**src/rtl/fifo_sync_prog.sv**
```systemverilog
// Single-clock synchronous FIFO with programmable almost-full/almost-empty thresholds,
// sticky overflow/underflow flags, exact occupancy and optional first-word-fall-through.
module fifo_sync_prog #(
    parameter int unsigned DATA_WIDTH = 8,
    parameter int unsigned ADDR_WIDTH = 3,
    parameter int unsigned FWFT       = 0
) (
    input  logic                  clk,
    input  logic                  reset_n,
    input  logic                  push,
    input  logic [DATA_WIDTH-1:0] datain,
    input  logic                  pop,
    output logic [DATA_WIDTH-1:0] dataout,
    output logic                  dout_valid,
    input  logic [ADDR_WIDTH:0]   afull_thresh,
    input  logic [ADDR_WIDTH:0]   aempty_thresh,
    input  logic                  clr_err,
    output logic [ADDR_WIDTH:0]   fifo_depth,
    output logic                  fifo_full,
    output logic                  fifo_empty,
    output logic                  fifo_afull,
    output logic                  fifo_aempty,
    output logic                  fifo_overflow,
    output logic                  fifo_underflow
);

    localparam int unsigned          DEPTH     = 1 << ADDR_WIDTH;
    localparam logic [ADDR_WIDTH:0]  DEPTH_CNT = (ADDR_WIDTH + 1)'(DEPTH);
    localparam logic [ADDR_WIDTH:0]  PTR_ONE   = (ADDR_WIDTH + 1)'(1);

    logic [DATA_WIDTH-1:0] mem [DEPTH];

    logic [ADDR_WIDTH:0] wr_ptr_q, wr_ptr_d;
    logic [ADDR_WIDTH:0] rd_ptr_q, rd_ptr_d;
    logic [ADDR_WIDTH:0] depth_q, depth_d;

    logic full_q, full_d;
    logic empty_q, empty_d;
    logic afull_q, afull_d;
    logic aempty_q, aempty_d;
    logic ovf_q, ovf_d;
    logic udf_q, udf_d;

    logic [DATA_WIDTH-1:0] dataout_q;
    logic                  dout_valid_q;

    logic ptr_full, ptr_empty;
    logic push_acc, pop_acc;
    logic ovf_event, udf_event;

    // Extra wrap bit on each pointer distinguishes full from empty when the indices match.
    assign ptr_empty = (wr_ptr_q == rd_ptr_q);
    assign ptr_full  = (wr_ptr_q[ADDR_WIDTH] != rd_ptr_q[ADDR_WIDTH]) &&
                       (wr_ptr_q[ADDR_WIDTH-1:0] == rd_ptr_q[ADDR_WIDTH-1:0]);

    // A pop on a full FIFO frees the slot the same cycle, so the push is still taken.
    assign push_acc  = push & (~ptr_full | pop);
    assign pop_acc   = pop & ~ptr_empty;

    assign ovf_event = push & ptr_full & ~pop;
    assign udf_event = pop & ptr_empty;

    always_comb begin
        wr_ptr_d = wr_ptr_q;
        rd_ptr_d = rd_ptr_q;
        depth_d  = depth_q;
        if (push_acc) begin
            wr_ptr_d = wr_ptr_q + PTR_ONE;
        end
        if (pop_acc) begin
            rd_ptr_d = rd_ptr_q + PTR_ONE;
        end
        case ({push_acc, pop_acc})
            2'b10:   depth_d = depth_q + PTR_ONE;
            2'b01:   depth_d = depth_q - PTR_ONE;
            default: depth_d = depth_q;
        endcase
    end

    // Status flags come from the next-state depth so they line up with fifo_depth.
    always_comb begin
        full_d   = (depth_d == DEPTH_CNT);
        empty_d  = (depth_d == '0);
        afull_d  = (depth_d >= afull_thresh);
        aempty_d = (depth_d <= aempty_thresh);
        ovf_d    = ovf_event | (ovf_q & ~clr_err);
        udf_d    = udf_event | (udf_q & ~clr_err);
    end

    always_ff @(posedge clk or negedge reset_n) begin
        if (!reset_n) begin
            wr_ptr_q <= '0;
            rd_ptr_q <= '0;
            depth_q  <= '0;
            full_q   <= 1'b0;
            empty_q  <= 1'b1;
            afull_q  <= 1'b0;
            aempty_q <= 1'b1;
            ovf_q    <= 1'b0;
            udf_q    <= 1'b0;
        end else begin
            wr_ptr_q <= wr_ptr_d;
            rd_ptr_q <= rd_ptr_d;
            depth_q  <= depth_d;
            full_q   <= full_d;
            empty_q  <= empty_d;
            afull_q  <= afull_d;
            aempty_q <= aempty_d;
            ovf_q    <= ovf_d;
            udf_q    <= udf_d;
        end
    end

    always_ff @(posedge clk) begin
        if (push_acc) begin
            mem[wr_ptr_q[ADDR_WIDTH-1:0]] <= datain;
        end
    end

    if (FWFT != 0) begin : g_fwft
        logic [ADDR_WIDTH-1:0] head_idx;
        logic [DATA_WIDTH-1:0] head_word;

        // The word being written this cycle is the next head only when it lands on
        // rd_ptr_d, i.e. the FIFO is otherwise empty afterwards; bypass the array then.
        always_comb begin
            head_idx  = rd_ptr_d[ADDR_WIDTH-1:0];
            head_word = mem[head_idx];
            if (push_acc && (wr_ptr_q[ADDR_WIDTH-1:0] == head_idx)) begin
                head_word = datain;
            end
        end

        always_ff @(posedge clk or negedge reset_n) begin
            if (!reset_n) begin
                dataout_q    <= '0;
                dout_valid_q <= 1'b0;
            end else begin
                if (depth_d != '0) begin
                    dataout_q <= head_word;
                end
                dout_valid_q <= (depth_d != '0);
            end
        end
    end else begin : g_std
        always_ff @(posedge clk or negedge reset_n) begin
            if (!reset_n) begin
                dataout_q    <= '0;
                dout_valid_q <= 1'b0;
            end else begin
                if (pop_acc) begin
                    dataout_q <= mem[rd_ptr_q[ADDR_WIDTH-1:0]];
                end
                dout_valid_q <= pop_acc;
            end
        end
    end

    assign dataout        = dataout_q;
    assign dout_valid     = dout_valid_q;
    assign fifo_depth     = depth_q;
    assign fifo_full      = full_q;
    assign fifo_empty     = empty_q;
    assign fifo_afull     = afull_q;
    assign fifo_aempty    = aempty_q;
    assign fifo_overflow  = ovf_q;
    assign fifo_underflow = udf_q;

endmodule
```
**config.mk**
```make
export PLATFORM = ihp-sg13g2
export DESIGN_NAME = fifo_sync_prog
export DESIGN_NICKNAME = d
export VERILOG_FILES = /design/src/rtl/fifo_sync_prog.sv
export SDC_FILE = /design/constraint.sdc
export NUM_CORES = 1
export LEC_CHECK = 0
export ABC_CLOCK_PERIOD_IN_PS = 1600
export BUFFER_PORTS_ARGS = -buffer_cell sg13g2_buf_2
export CAP_MARGIN = 40
export CORE_UTILIZATION = 30
export DETAILED_ROUTE_END_ITERATION = 10
export HOLD_SLACK_MARGIN = 0.08
export PLACE_DENSITY = 0.57
export SKIP_CTS_REPAIR_TIMING = 1
export SLEW_MARGIN = 20
export SYNTH_ARGS = -nofsm -noshare
export SYNTH_HDL_FRONTEND = slang
export SYNTH_SLANG_ARGS = --single-unit
```
**constraint.sdc**
```tcl
create_clock -name clk -period 1.6 [get_ports clk]
set_input_delay 0.16 -clock clk [delete_from_list [all_inputs] [get_ports clk]]
set_output_delay 0.16 -clock clk [all_outputs]
set_load 0.05 [all_outputs]
```
==> results of run 1 <==
-- final cells by class --
cell class | count | area share [%]
timing repair buffer | 88 | 7.73
clock buffer | 17 | 7.71
multi-input combinational | 220 | 32.6
sequential | 91 | 45.9
inverter | 18 | 1.03
tie | 64 | 4.78
clock inverter | 5 | 0.280
-- power groups by stage --
stage | sequential [mW] | clock (mW) | combinational, mW
6_report | 5.02 | 2.19 | 3.17
5_1_grt | 5.13 | 2.31 | 3.45
4_1_cts | 5.04 | 2.23 | 3.13
3_5_place_dp | 5.06 | 0 | 3.11
3_3_place_gp | 5.05 | 0 | 3.07
2_1_floorplan | 5.19 | 0 | 2.27
-- metrics by stage --
stage	std cells	total power [mW]	setup TNS (ps)	hold WS, ps	util, %
6_report	503	10.4	0	116	37.6
4_1_cts	491	10.4	-195	-0.276	37.1
3_3_place_gp	469	8.11	0	279	34.1
2_1_floorplan	425	7.46	0	242	-
5_1_grt	503	10.9	-43.0	105	37.6
3_5_place_dp	469	8.17	-126	278	34.1
-- sequential cells by signal, indices dropped and copies added, names as in the netlist --
signal / count
fifo_depth: 4
fifo_aempty: 1
dataout: 8
wr_ptr_q: 4
fifo_empty: 1
fifo_afull: 1
dout_valid: 1
mem: 64
rd_ptr_q: 4
fifo_full: 1
fifo_underflow: 1
fifo_overflow: 1
-- worst reg2reg max path, stage by stage, from the launching register on --
cell	delay (ps)
dfrbpq_2	190
xor2_1	140
or3_1	170
a22oi_1	80
buf_2	120
buf_1	80
buf_1	80
nand2_1	80
a22oi_1	130
a22oi_1	90
a221oi_1	150
a221oi_1	60
-- cell families (layout without fill, tap and decap cells) --
logic type	after synthesis	after routing
mux	81	81
compound gates	40	40
xor+xnor	16	16
simple gates	83	83
flops	91	91
other cells	1	64
buf+inv	50	128
-- layout by cell type (no fill, tap or decap), types with 14 or more instances in the layout --
cell / count
nand2_1: 21
inv_1: 22
a21oi_1: 14
buf_1: 38
mux2_1: 65
dfrbpq_1: 89
mux4_1: 16
buf_2: 47
buf_16: 16
o21ai_1: 18
tiehi: 64
-- synth_stat cells, types with 4 or more instances --
cell	number
dfrbpq_1	91
xnor2_1	12
buf_2	6
nor2_1	12
inv_1	17
nor2b_1	10
a21oi_1	14
mux2_1	65
nand2b_1	4
nand3_1	10
nand2_1	21
buf_1	23
o21ai_1	18
xor2_1	4
nor3_1	13
a221oi_1	4
mux4_1	16
nand4_1	4
-- layer usage --
layer,up-vias,part of all wire [%],wire [um]
Metal5,-,0.0073,1
Metal4,2,1.5,199
Metal3,43,44,5950
Metal2,1327,55,7480
Metal1,1584,-,-
-- worst max path at each step --
stage / from / endpoint / slack [ps]
6_report: rd_ptr_q[2] / fifo_aempty / 90
3_3_place_gp: wr_ptr_q[0] / mem[7][6] / 10
5_1_grt: rd_ptr_q[1] / fifo_aempty / -30
4_1_cts: wr_ptr_q[0] / mem[7][4] / -50
3_5_place_dp: wr_ptr_q[0] / mem[7][4] / -30
2_1_floorplan: wr_ptr_q[2] / fifo_afull / 80
==> results.py, run 1 <==
metrics = {
    "worst_setup_path": {
        "crit_arrival_ps": 1680,
        "crit_slowest_cell": "dfrbpq_2",
        "crit_chain": "xor2_1, or3_1, a22oi_1, buf_2, buf_1, buf_1, nand2_1, a22oi_1, a22oi_1, a221oi_1, a221oi_1",
        "rrSetupSlack_ps": 90,
        "worstReg2RegStart": "rd_ptr_q[2]",
        "crit_top_cell": "a22oi_1",
        "rr_endpoint": "fifo_aempty",
        "worstSetupPathDepth": 11,
        "crit_buf_inv": 3,
        "reg2reg_depth": 11,
        "start_kind": "register",
        "path_class": "register to register",
        "crit_fanout": 7,
        "critPathMaxStageDelay_ps": 190,
        "cp.required_ps": 1770,
        "critPathTopFamily": "compound AO/OA/AOI/OAI gates",
        "crit_path_end_kind": "register",
    },
    "cells_and_area": {
        "multi_input_comb_area_um2": 3160,
        "num-fill-cells": 1567,
        "syn_to_final_growth_pct": 21.5,
        "nets": 521,
        "regArea_um2": 4460,
        "drive_gt1_share_pct": 14.1,
        "fin_area_um2": 9720,
        "num_antenna_cells": 0,
    },
    "timing": {
        "fin_crit_ps": 1510,
        "hold_viol_final": 0,
        "clock-skew-final_ps": 6.20,
        "setup_viol": 0,
        "drv_fanout": 1,
        "slew_headroom_pct": 86.2,
        "worst_pin_slew_ps": 345,
        "fin_ws_ps": 86.0,
        "max_freq_mhz": 660,
        "slew_violations": 0,
        "period_share_pct": 94.6,
    },
    "synthesis": {
        "synth_compound_area_share_pct": 4.92,
        "synth_ff_type": "dfrbpq_1",
        "synth_area_leaders": "dfrbpq_1 56%, mux2_1 15%, mux4_1 7.6%, xnor2_1 2.2%, buf_1 2.1%",
        "synth_xor_xnor_area_share_pct": 2.90,
        "ys_seq_area_share_pct": 55.7,
        "netlist-cell-type-count": 29,
        "syn_inst": 362,
        "yosys_warnings": 1,
        "yosysTopAreaCell": "dfrbpq_1",
        "ys_ff_latch": 91,
        "synthSimpleGateAreaFrac_pct": 9.21,
        "avgSynthCellArea_um2": 22.1,
        "netlist_area_um2": 8000,
        "synth.area.mux_share_pct": 22.4,
        "synth_comb_area_leader": "multiplexers",
        "synthDominantCellAreaShare_pct": 55.7,
    },
    "global_route": {
        "grt_use_metal3_pct": 7.58,
        "grt_pass1_vias": 3107,
        "antenna_found_initial": 0,
        "grt_pass1_wl_um": 21200,
        "grt.total_usage_pct": 4.83,
        "grt-busiest-layer": "Metal2",
        "grt_max_degree": 17,
        "metal4_usage_pct": 0.0451,
        "overflow": 0,
        "metal2_usage_pct": 12.2,
    },
    "floorplan": {
        "ios": 40,
        "die_area_um2": 39300,
        "initial_core_util_pct": 31.0,
        "die_w_um": 198,
        "taps": 0,
        "num_rows": 42,
        "die_y_um": 198,
        "core_area_um2": 25800,
    },
    "clock_network": {
        "cts_root_buffer": "buf_8",
        "cts_buffer_depth": 2,
        "numCtsBuffers": 17,
        "cts_sinks": 91,
        "cts_tree": "built",
        "htreeDepth": 4,
        "clk_latency_ps": 300,
        "cts.clk_slew.worst_paths_ps": 30,
    },
    "placement": {
        "pre_cts_slack_ps": -27.9,
        "portBuffers": 39,
        "dpl.hpwl_um": 10300,
        "place.gp.congestion": 0.459,
        "dpl_cell_area_um2": 8810,
    },
    "worst_hold_path": {
        "hp-class": "primary input to async pin",
    },
    "run": {
        "drv_cap": 0,
    },
    "power_and_ir_drop": {
        "p_sw_mw": 2.60,
        "comb_power_share_pct": 30.5,
        "intPower_mw": 7.78,
        "ir_drop_v": 0.0182,
        "powerDensity_nw_per_um2": 1070,
        "p_leak_nw": 1070,
        "seq_power_share_pct": 48.4,
        "p_sw_share_pct": 25.0,
        "pwr-share-clk_pct": 21.1,
    },
    "status": {
        "status": "finished with violations",
        "violations": "max-fanout violations",
    },
    "route": {
        "avgRoutedWirePerCell_um": 27.1,
        "drt_pass1_iterations": 4,
        "ant_nets": 0,
        "totalWireLength_um": 13600,
        "vias_per_cell": 5.88,
        "drc": 0,
        "drtIter0Drc": 107,
        "vias": 2956,
    },
}
(Power assumes the default switching activity.)
==> inputs of run 2 (changes only) <==
--- a/config.mk
+++ b/config.mk
@@ -5,6 +5,7 @@
 export SDC_FILE = /design/constraint.sdc
 export NUM_CORES = 1
 export LEC_CHECK = 0
+export ABC_AREA = 1
 export ABC_CLOCK_PERIOD_IN_PS = 1600
 export BUFFER_PORTS_ARGS = -buffer_cell sg13g2_buf_2
 export CAP_MARGIN = 40
==> run 2 against run 1 <==
Effect of this change: the flow still finishes with violations (max-fanout violations); sequential power down 3%; register-to-register slack improved by 20 ps; clock-buffer cell count did not move; synthesized cell count up 25%; die area fell by 3.4%.
==> results.py, run 2 <==
metrics = {
    "status": {
        "status": "finished with violations",
        "violations": "max-fanout violations",
    },
    "cells_and_area": {
        "fin_cells": 602,
        "num_antenna_cells": 0,
        "mostFrequentLayoutCells": "107 x nand2_1, 88 x dfrbpq_1, 73 x o21ai_1",
        "num-fill-cells": 1575,
        "nets": 620,
        "final_common_cell": "nand2_1",
        "drive_gt1_share_pct": 13.8,
        "syn_to_final_growth_pct": 23.9,
        "regArea_um2": 4460,
        "largest_reg_flops": 64,
        "multi_input_comb_area_um2": 2880,
        "finish.utilization_pct": 38.5,
    },
    "timing": {
        "max_freq_mhz": 670,
        "rsz0062_at_grt": "yes",
        "drv_fanout": 1,
        "worst_pin_slew_ps": 233,
        "clock-skew-final_ps": 4.76,
        "fin_crit_ps": 1490,
        "setup_viol": 0,
        "fin_ws_ps": 107,
        "slew_headroom_pct": 90.7,
        "slew_violations": 0,
        "period_share_pct": 93.3,
        "hold_viol_final": 0,
        "hold_slack_ps": 97.3,
    },
    "synthesis": {
        "ys_ff_latch": 91,
        "synth_area_leaders": "dfrbpq_1 58%, nand2_1 10%, o21ai_1 8.6%, mux2_1 2.8%, inv_1 2.4%",
        "synth_ff_type": "dfrbpq_1",
        "synth_comb_area_leader": "simple AND/OR/NAND/NOR gates",
        "ys_top_cells_by_count": "110 x nand2_1, 91 x dfrbpq_1, 73 x o21ai_1",
        "netlist-cell-type-count": 28,
        "yosysTopAreaCell": "dfrbpq_1",
        "syn_inst": 452,
        "netlist_area_um2": 7670,
        "synth.area.mux_share_pct": 2.84,
        "synth_compound_area_share_pct": 14.7,
        "yosys_warnings": 1,
        "avgSynthCellArea_um2": 17.0,
        "synthDominantCellAreaShare_pct": 58.1,
        "synth_most_common_cell": "nand2_1",
        "synth_xor_xnor_area_share_pct": 2.08,
        "synthSimpleGateAreaFrac_pct": 17.7,
        "ys_seq_area_share_pct": 58.1,
    },
    "route": {
        "drtIter0Drc": 151,
        "ant_nets": 0,
        "vias_per_cell": 5.64,
        "drc": 0,
        "avgRoutedWirePerCell_um": 23.5,
        "totalWireLength_um": 14200,
        "vias": 3397,
        "drt_pass1_iterations": 4,
    },
    "global_route": {
        "grt_pass1_wl_um": 22600,
        "overflow": 0,
        "grt_pass1_vias": 3577,
        "metal4_usage_pct": 0,
        "grt.total_usage_pct": 5.13,
        "antenna_found_initial": 0,
        "metal2_usage_pct": 12.1,
        "grt_use_metal3_pct": 8.74,
        "grt-busiest-layer": "Metal2",
        "grt_max_degree": 17,
    },
    "worst_setup_path": {
        "crit_path_end_kind": "register",
        "crit_fanout": 6,
        "rrSetupSlack_ps": 110,
        "crit_arrival_ps": 1670,
        "crit_top_cell": "nand2_1",
        "crit_chain": "xor2_1, nor2_2, nand3_1, nand3_1, nand2_2, a21oi_2, nor2_2, nand2_1, o21ai_1, xnor2_1, nand2_1, nand2_1, nand2_1",
        "crit_slowest_cell": "dfrbpq_2",
        "crit_buf_inv": 0,
        "cp.required_ps": 1780,
        "path_class": "register to register",
        "startpoint": "wr_ptr_q[1]",
        "worstReg2RegStart": "wr_ptr_q[1]",
        "critPathTopFamily": "simple AND/OR/NAND/NOR gates",
        "critPathMaxStageDelay_ps": 210,
        "start_kind": "register",
    },
    "run": {
        "drv_cap": 0,
    },
    "floorplan": {
        "taps": 0,
        "core_area_um2": 24700,
        "die_area_um2": 38000,
        "ios": 40,
        "die_y_um": 195,
        "initial_core_util_pct": 31.1,
        "die_w_um": 195,
        "num_rows": 41,
    },
    "clock_network": {
        "cts_tree": "built",
        "clk_latency_ps": 300,
        "cts.clk_slew.worst_paths_ps": 30,
        "htreeDepth": 4,
        "cts_buffer_depth": 2,
        "cts_root_buffer": "buf_8",
        "cts_sinks": 91,
        "numCtsBuffers": 17,
    },
    "worst_hold_path": {
        "hp-class": "primary input to async pin",
    },
    "power_and_ir_drop": {
        "p_leak_nw": 995,
        "ir_drop_v": 0.0112,
        "power_mw": 9.73,
        "powerDensity_nw_per_um2": 1020,
    },
    "placement": {
        "portBuffers": 39,
        "dp_cells": 574,
        "dpl.hpwl_um": 11000,
        "place.gp.congestion": 0.516,
        "pre_cts_slack_ps": 18.7,
    },
}
==> run 2: cell count changes after synthesis, sizes merged, moves of 5 or more <==
cell and change:
nand2b +7, mux4 -16, a21o +10, buf -15
nand2 +96, inv +18, nor3 -8, a221oi +5
o21ai +55, mux2 -53
==> run 2: final cells by class <==
cell class	count	area share, %
Multi-Input combinational cell	307	30.3
Sequential cell	91	46.9
Clock buffer	17	7.88
Clock inverter	5	0.286
Inverter	36	2.14
Timing Repair Buffer	82	7.57
Tie cell	64	4.88
==> run 2: layer usage <==
layer / share of wire (%) / routed length (um) / vias up
Metal5: 0.028 / 4 / -
Metal2: 51 / 7230 / 1539
Metal4: 0.77 / 109 / 2
Metal1: - / - / 1817
Metal3: 48 / 6810 / 39
==> run 2: logic make-up after synthesis <==
logic type / Yosys count
buffers and inverters: 53
other: 1
multiplexers: 12
XOR/XNOR: 11
flip-flops: 91
AO/OA/AOI/OAI: 113
AND/OR/NAND/NOR: 171
==> run 2: worst paths after layout <==
path	end	cells after the start
setup / recovery	fifo_aempty	13
hold / removal	dataout[2]	1
setup reg to reg	fifo_aempty	13
hold reg to reg	mem[4][0]	2
max in group asynchronous	fifo_afull	3
min in group clk	fifo_overflow	3
==> run 2: worst register-to-register path, delay by kind of cell, from the launching register on <==
| family | cells | stage delay [ps] |
|---|---|---|
| AND/OR/NAND/NOR | 9 | 710 |
| flip-flops | 1 | 210 |
| XOR/XNOR | 2 | 300 |
| AO/OA/AOI/OAI | 2 | 170 |
==> run 2: report_power, final <==
part	internal [mW]	switching [mW]
Clock	1.50	0.693
Sequential	4.50	0.369
Combinational	1.03	1.63
==> run 2: through the flow <==
stage / setup TNS [ps] / cell area [um2]
after floorplan: 0 / 8130
after global placement: 0 / 8630
after detailed placement: 0 / 8630
after CTS: -12.0 / 9400
after global routing: -9.46 / 9510
final: 0 / 9510
==> inputs of run 3 (changes only) <==
--- a/config.mk
+++ b/config.mk
@@ -6,13 +6,13 @@
 export NUM_CORES = 1
 export LEC_CHECK = 0
 export ABC_AREA = 1
-export ABC_CLOCK_PERIOD_IN_PS = 1600
+export ABC_CLOCK_PERIOD_IN_PS = 1460
 export BUFFER_PORTS_ARGS = -buffer_cell sg13g2_buf_2
 export CAP_MARGIN = 40
 export CORE_UTILIZATION = 30
 export DETAILED_ROUTE_END_ITERATION = 10
 export HOLD_SLACK_MARGIN = 0.08
-export PLACE_DENSITY = 0.57
+export PLACE_DENSITY = 0.56
 export SKIP_CTS_REPAIR_TIMING = 1
 export SLEW_MARGIN = 20
 export SYNTH_ARGS = -nofsm -noshare
==> constraint.sdc (replaced) <==
create_clock -name clk -period 1.46 [get_ports clk]
set_input_delay 0.292 -clock clk [delete_from_list [all_inputs] [get_ports clk]]
set_output_delay 0.292 -clock clk [all_outputs]
set_load 0.05 [all_outputs]
==> run 3 against run 2 <==
Effect of this change: the run ends with max-fanout violations, negative setup slack unresolved; first-iteration DRC count rose by 19%; clock skew is 1.1 ps higher; cell count rose by 1.5%; sequential share of layout area decreased by 0.60 points.
==> results.py, run 3 (synthesis gave the netlist of run 2 again) <==
metrics = {
    "status": {
        "status": "finished with violations",
        "violations": "max-fanout violations, negative setup slack",
    },
    "timing": {
        "worst_pin_slew_ps": 231,
        "setup_viol": 2,
        "fin_crit_ps": 1480,
        "fin_ws_ps": -23.1,
        "clock-skew-final_ps": 5.81,
        "drv_fanout": 1,
        "max_freq_mhz": 674,
        "slew_violations": 0,
        "rsz0062_at_grt": "yes",
        "hold_viol_final": 0,
        "period_share_pct": 102,
        "slew_headroom_pct": 90.8,
    },
    "worst_setup_path": {
        "crit_chain": "xor2_1, nor2_2, nand3_1, nand3_1, nand2_2, buf_1, nand2_1, nand2_1, nand2_1, nand2_1, nand2_2, nand2_1, nand2b_1, nand2_1, nand2_1, nand2_1, nand2_1",
        "start_kind": "register",
        "crit_slowest_cell": "dfrbpq_1",
        "crit_fanout": 4,
        "cp.required_ps": 1640,
        "crit_arrival_ps": 1660,
        "path_class": "register to register",
        "crit_top_cell": "nand2_1",
        "critPathMaxStageDelay_ps": 190,
        "crit_path_end_kind": "register",
    },
    "power_and_ir_drop": {
        "ir_drop_v": 0.0326,
        "powerDensity_nw_per_um2": 1120,
        "power_mw": 10.8,
        "p_leak_nw": 990,
    },
    "floorplan": {
        "num_rows": 41,
        "die_w_um": 195,
        "core_area_um2": 24700,
        "ios": 40,
        "die_area_um2": 38000,
        "taps": 0,
        "initial_core_util_pct": 31.1,
        "die_y_um": 195,
    },
    "placement": {
        "portBuffers": 39,
        "place.gp.congestion": 0.518,
        "pre_cts_slack_ps": -18.5,
        "dpl.hpwl_um": 10900,
    },
    "cells_and_area": {
        "syn_to_final_growth_pct": 25.5,
        "num-fill-cells": 1573,
        "multi_input_comb_area_um2": 2920,
        "mostFrequentLayoutCells": "101 x nand2_1, 90 x dfrbpq_1, 73 x o21ai_1",
        "largest_reg_flops": 64,
        "nets": 629,
        "final_common_cell": "nand2_1",
        "regArea_um2": 4460,
        "num_antenna_cells": 0,
        "drive_gt1_share_pct": 16.5,
    },
    "global_route": {
        "overflow": 0,
        "grt_pass1_vias": 3631,
        "grt_max_degree": 17,
        "grt_pass1_wl_um": 23000,
        "antenna_found_initial": 0,
        "grt.total_usage_pct": 5.25,
    },
    "clock_network": {
        "cts_buffer_depth": 2,
        "cts_tree": "built",
        "cts_root_buffer": "buf_8",
        "clk_latency_ps": 300,
        "htreeDepth": 4,
        "cts_sinks": 91,
        "cts.clk_slew.worst_paths_ps": 30,
        "numCtsBuffers": 17,
    },
    "route": {
        "vias_per_cell": 5.55,
        "wl_metal3_um": 6810,
        "wl_metal4_um": 244,
        "vias": 3391,
        "drc": 0,
        "totalWireLength_um": 14500,
        "avgRoutedWirePerCell_um": 23.7,
        "ant_nets": 0,
        "drt_pass1_iterations": 4,
        "metal2_length_um": 7400,
        "drtIter0Drc": 179,
    },
    "worst_hold_path": {
        "hp-class": "primary input to register",
    },
    "run": {
        "drv_cap": 0,
    },
}
run 3: power by group:
| part | internal, mW | total [mW] | switching (mW) |
|---|---|---|---|
| registers | 4.92 | 5.30 | 0.379 |
| logic | 1.19 | 3.06 | 1.86 |
| clock network | 1.65 | 2.43 | 0.781 |
run 3: routing by layer:
| layer | share of wire, % | GRT usage [%] | up-vias |
|---|---|---|---|
| Metal1 | - | - | 1830 |
| Metal2 | 51 | 12.2 | 1510 |
| Metal3 | 47 | 9.07 | 49 |
| Metal4 | 1.7 | 0 | 2 |
| Metal5 | 0.097 | 0 | - |
run 3: path summary, 6_finish.rpt:
check,from,to,slack [ps],depth (start not counted)
min in group asynchronous,reset_n,fifo_aempty,220,1
max reg2reg,wr_ptr_q[1],fifo_aempty,-20,17
min,clr_err,fifo_underflow,190,4
max in group asynchronous,reset_n,rd_ptr_q[0],940,2
min reg2reg,mem[1][2],mem[1][2],290,2
max,wr_ptr_q[1],fifo_aempty,-20,17
run 3: final cells by class:
| class | instances | area share [%] |
|---|---|---|
| Clock inverter | 5 | 0.283 |
| Clock buffer | 17 | 7.78 |
| Timing Repair Buffer | 91 | 8.35 |
| Multi-Input combinational cell | 307 | 30.3 |
| Sequential cell | 91 | 46.3 |
| Inverter | 36 | 2.11 |
| Tie cell | 64 | 4.82 |
run 3: stage by stage:
stage               hold WS [ps]  utilization (%)  area (um2)  std cells  TNS (ps)
floorplan                    266                -        8130        515         0
global placement             276             35.4        8740        583     -4.39
detailed placement           282             35.4        8740        583     -18.9
CTS                          173             38.5        9520        605     -34.4
global route                 180             39.0        9630        611      -438
finish                       190             39.0        9630        611     -31.0
run 3: critical path: cells and delay by family (launching register included):
| family | cells | cell delay [ps] |
|---|---|---|
| and+or+nand+nor | 15 | 970 |
| buffers and inverters | 1 | 80 |
| xor gates and xnor gates | 1 | 110 |
| DFF | 1 | 190 |
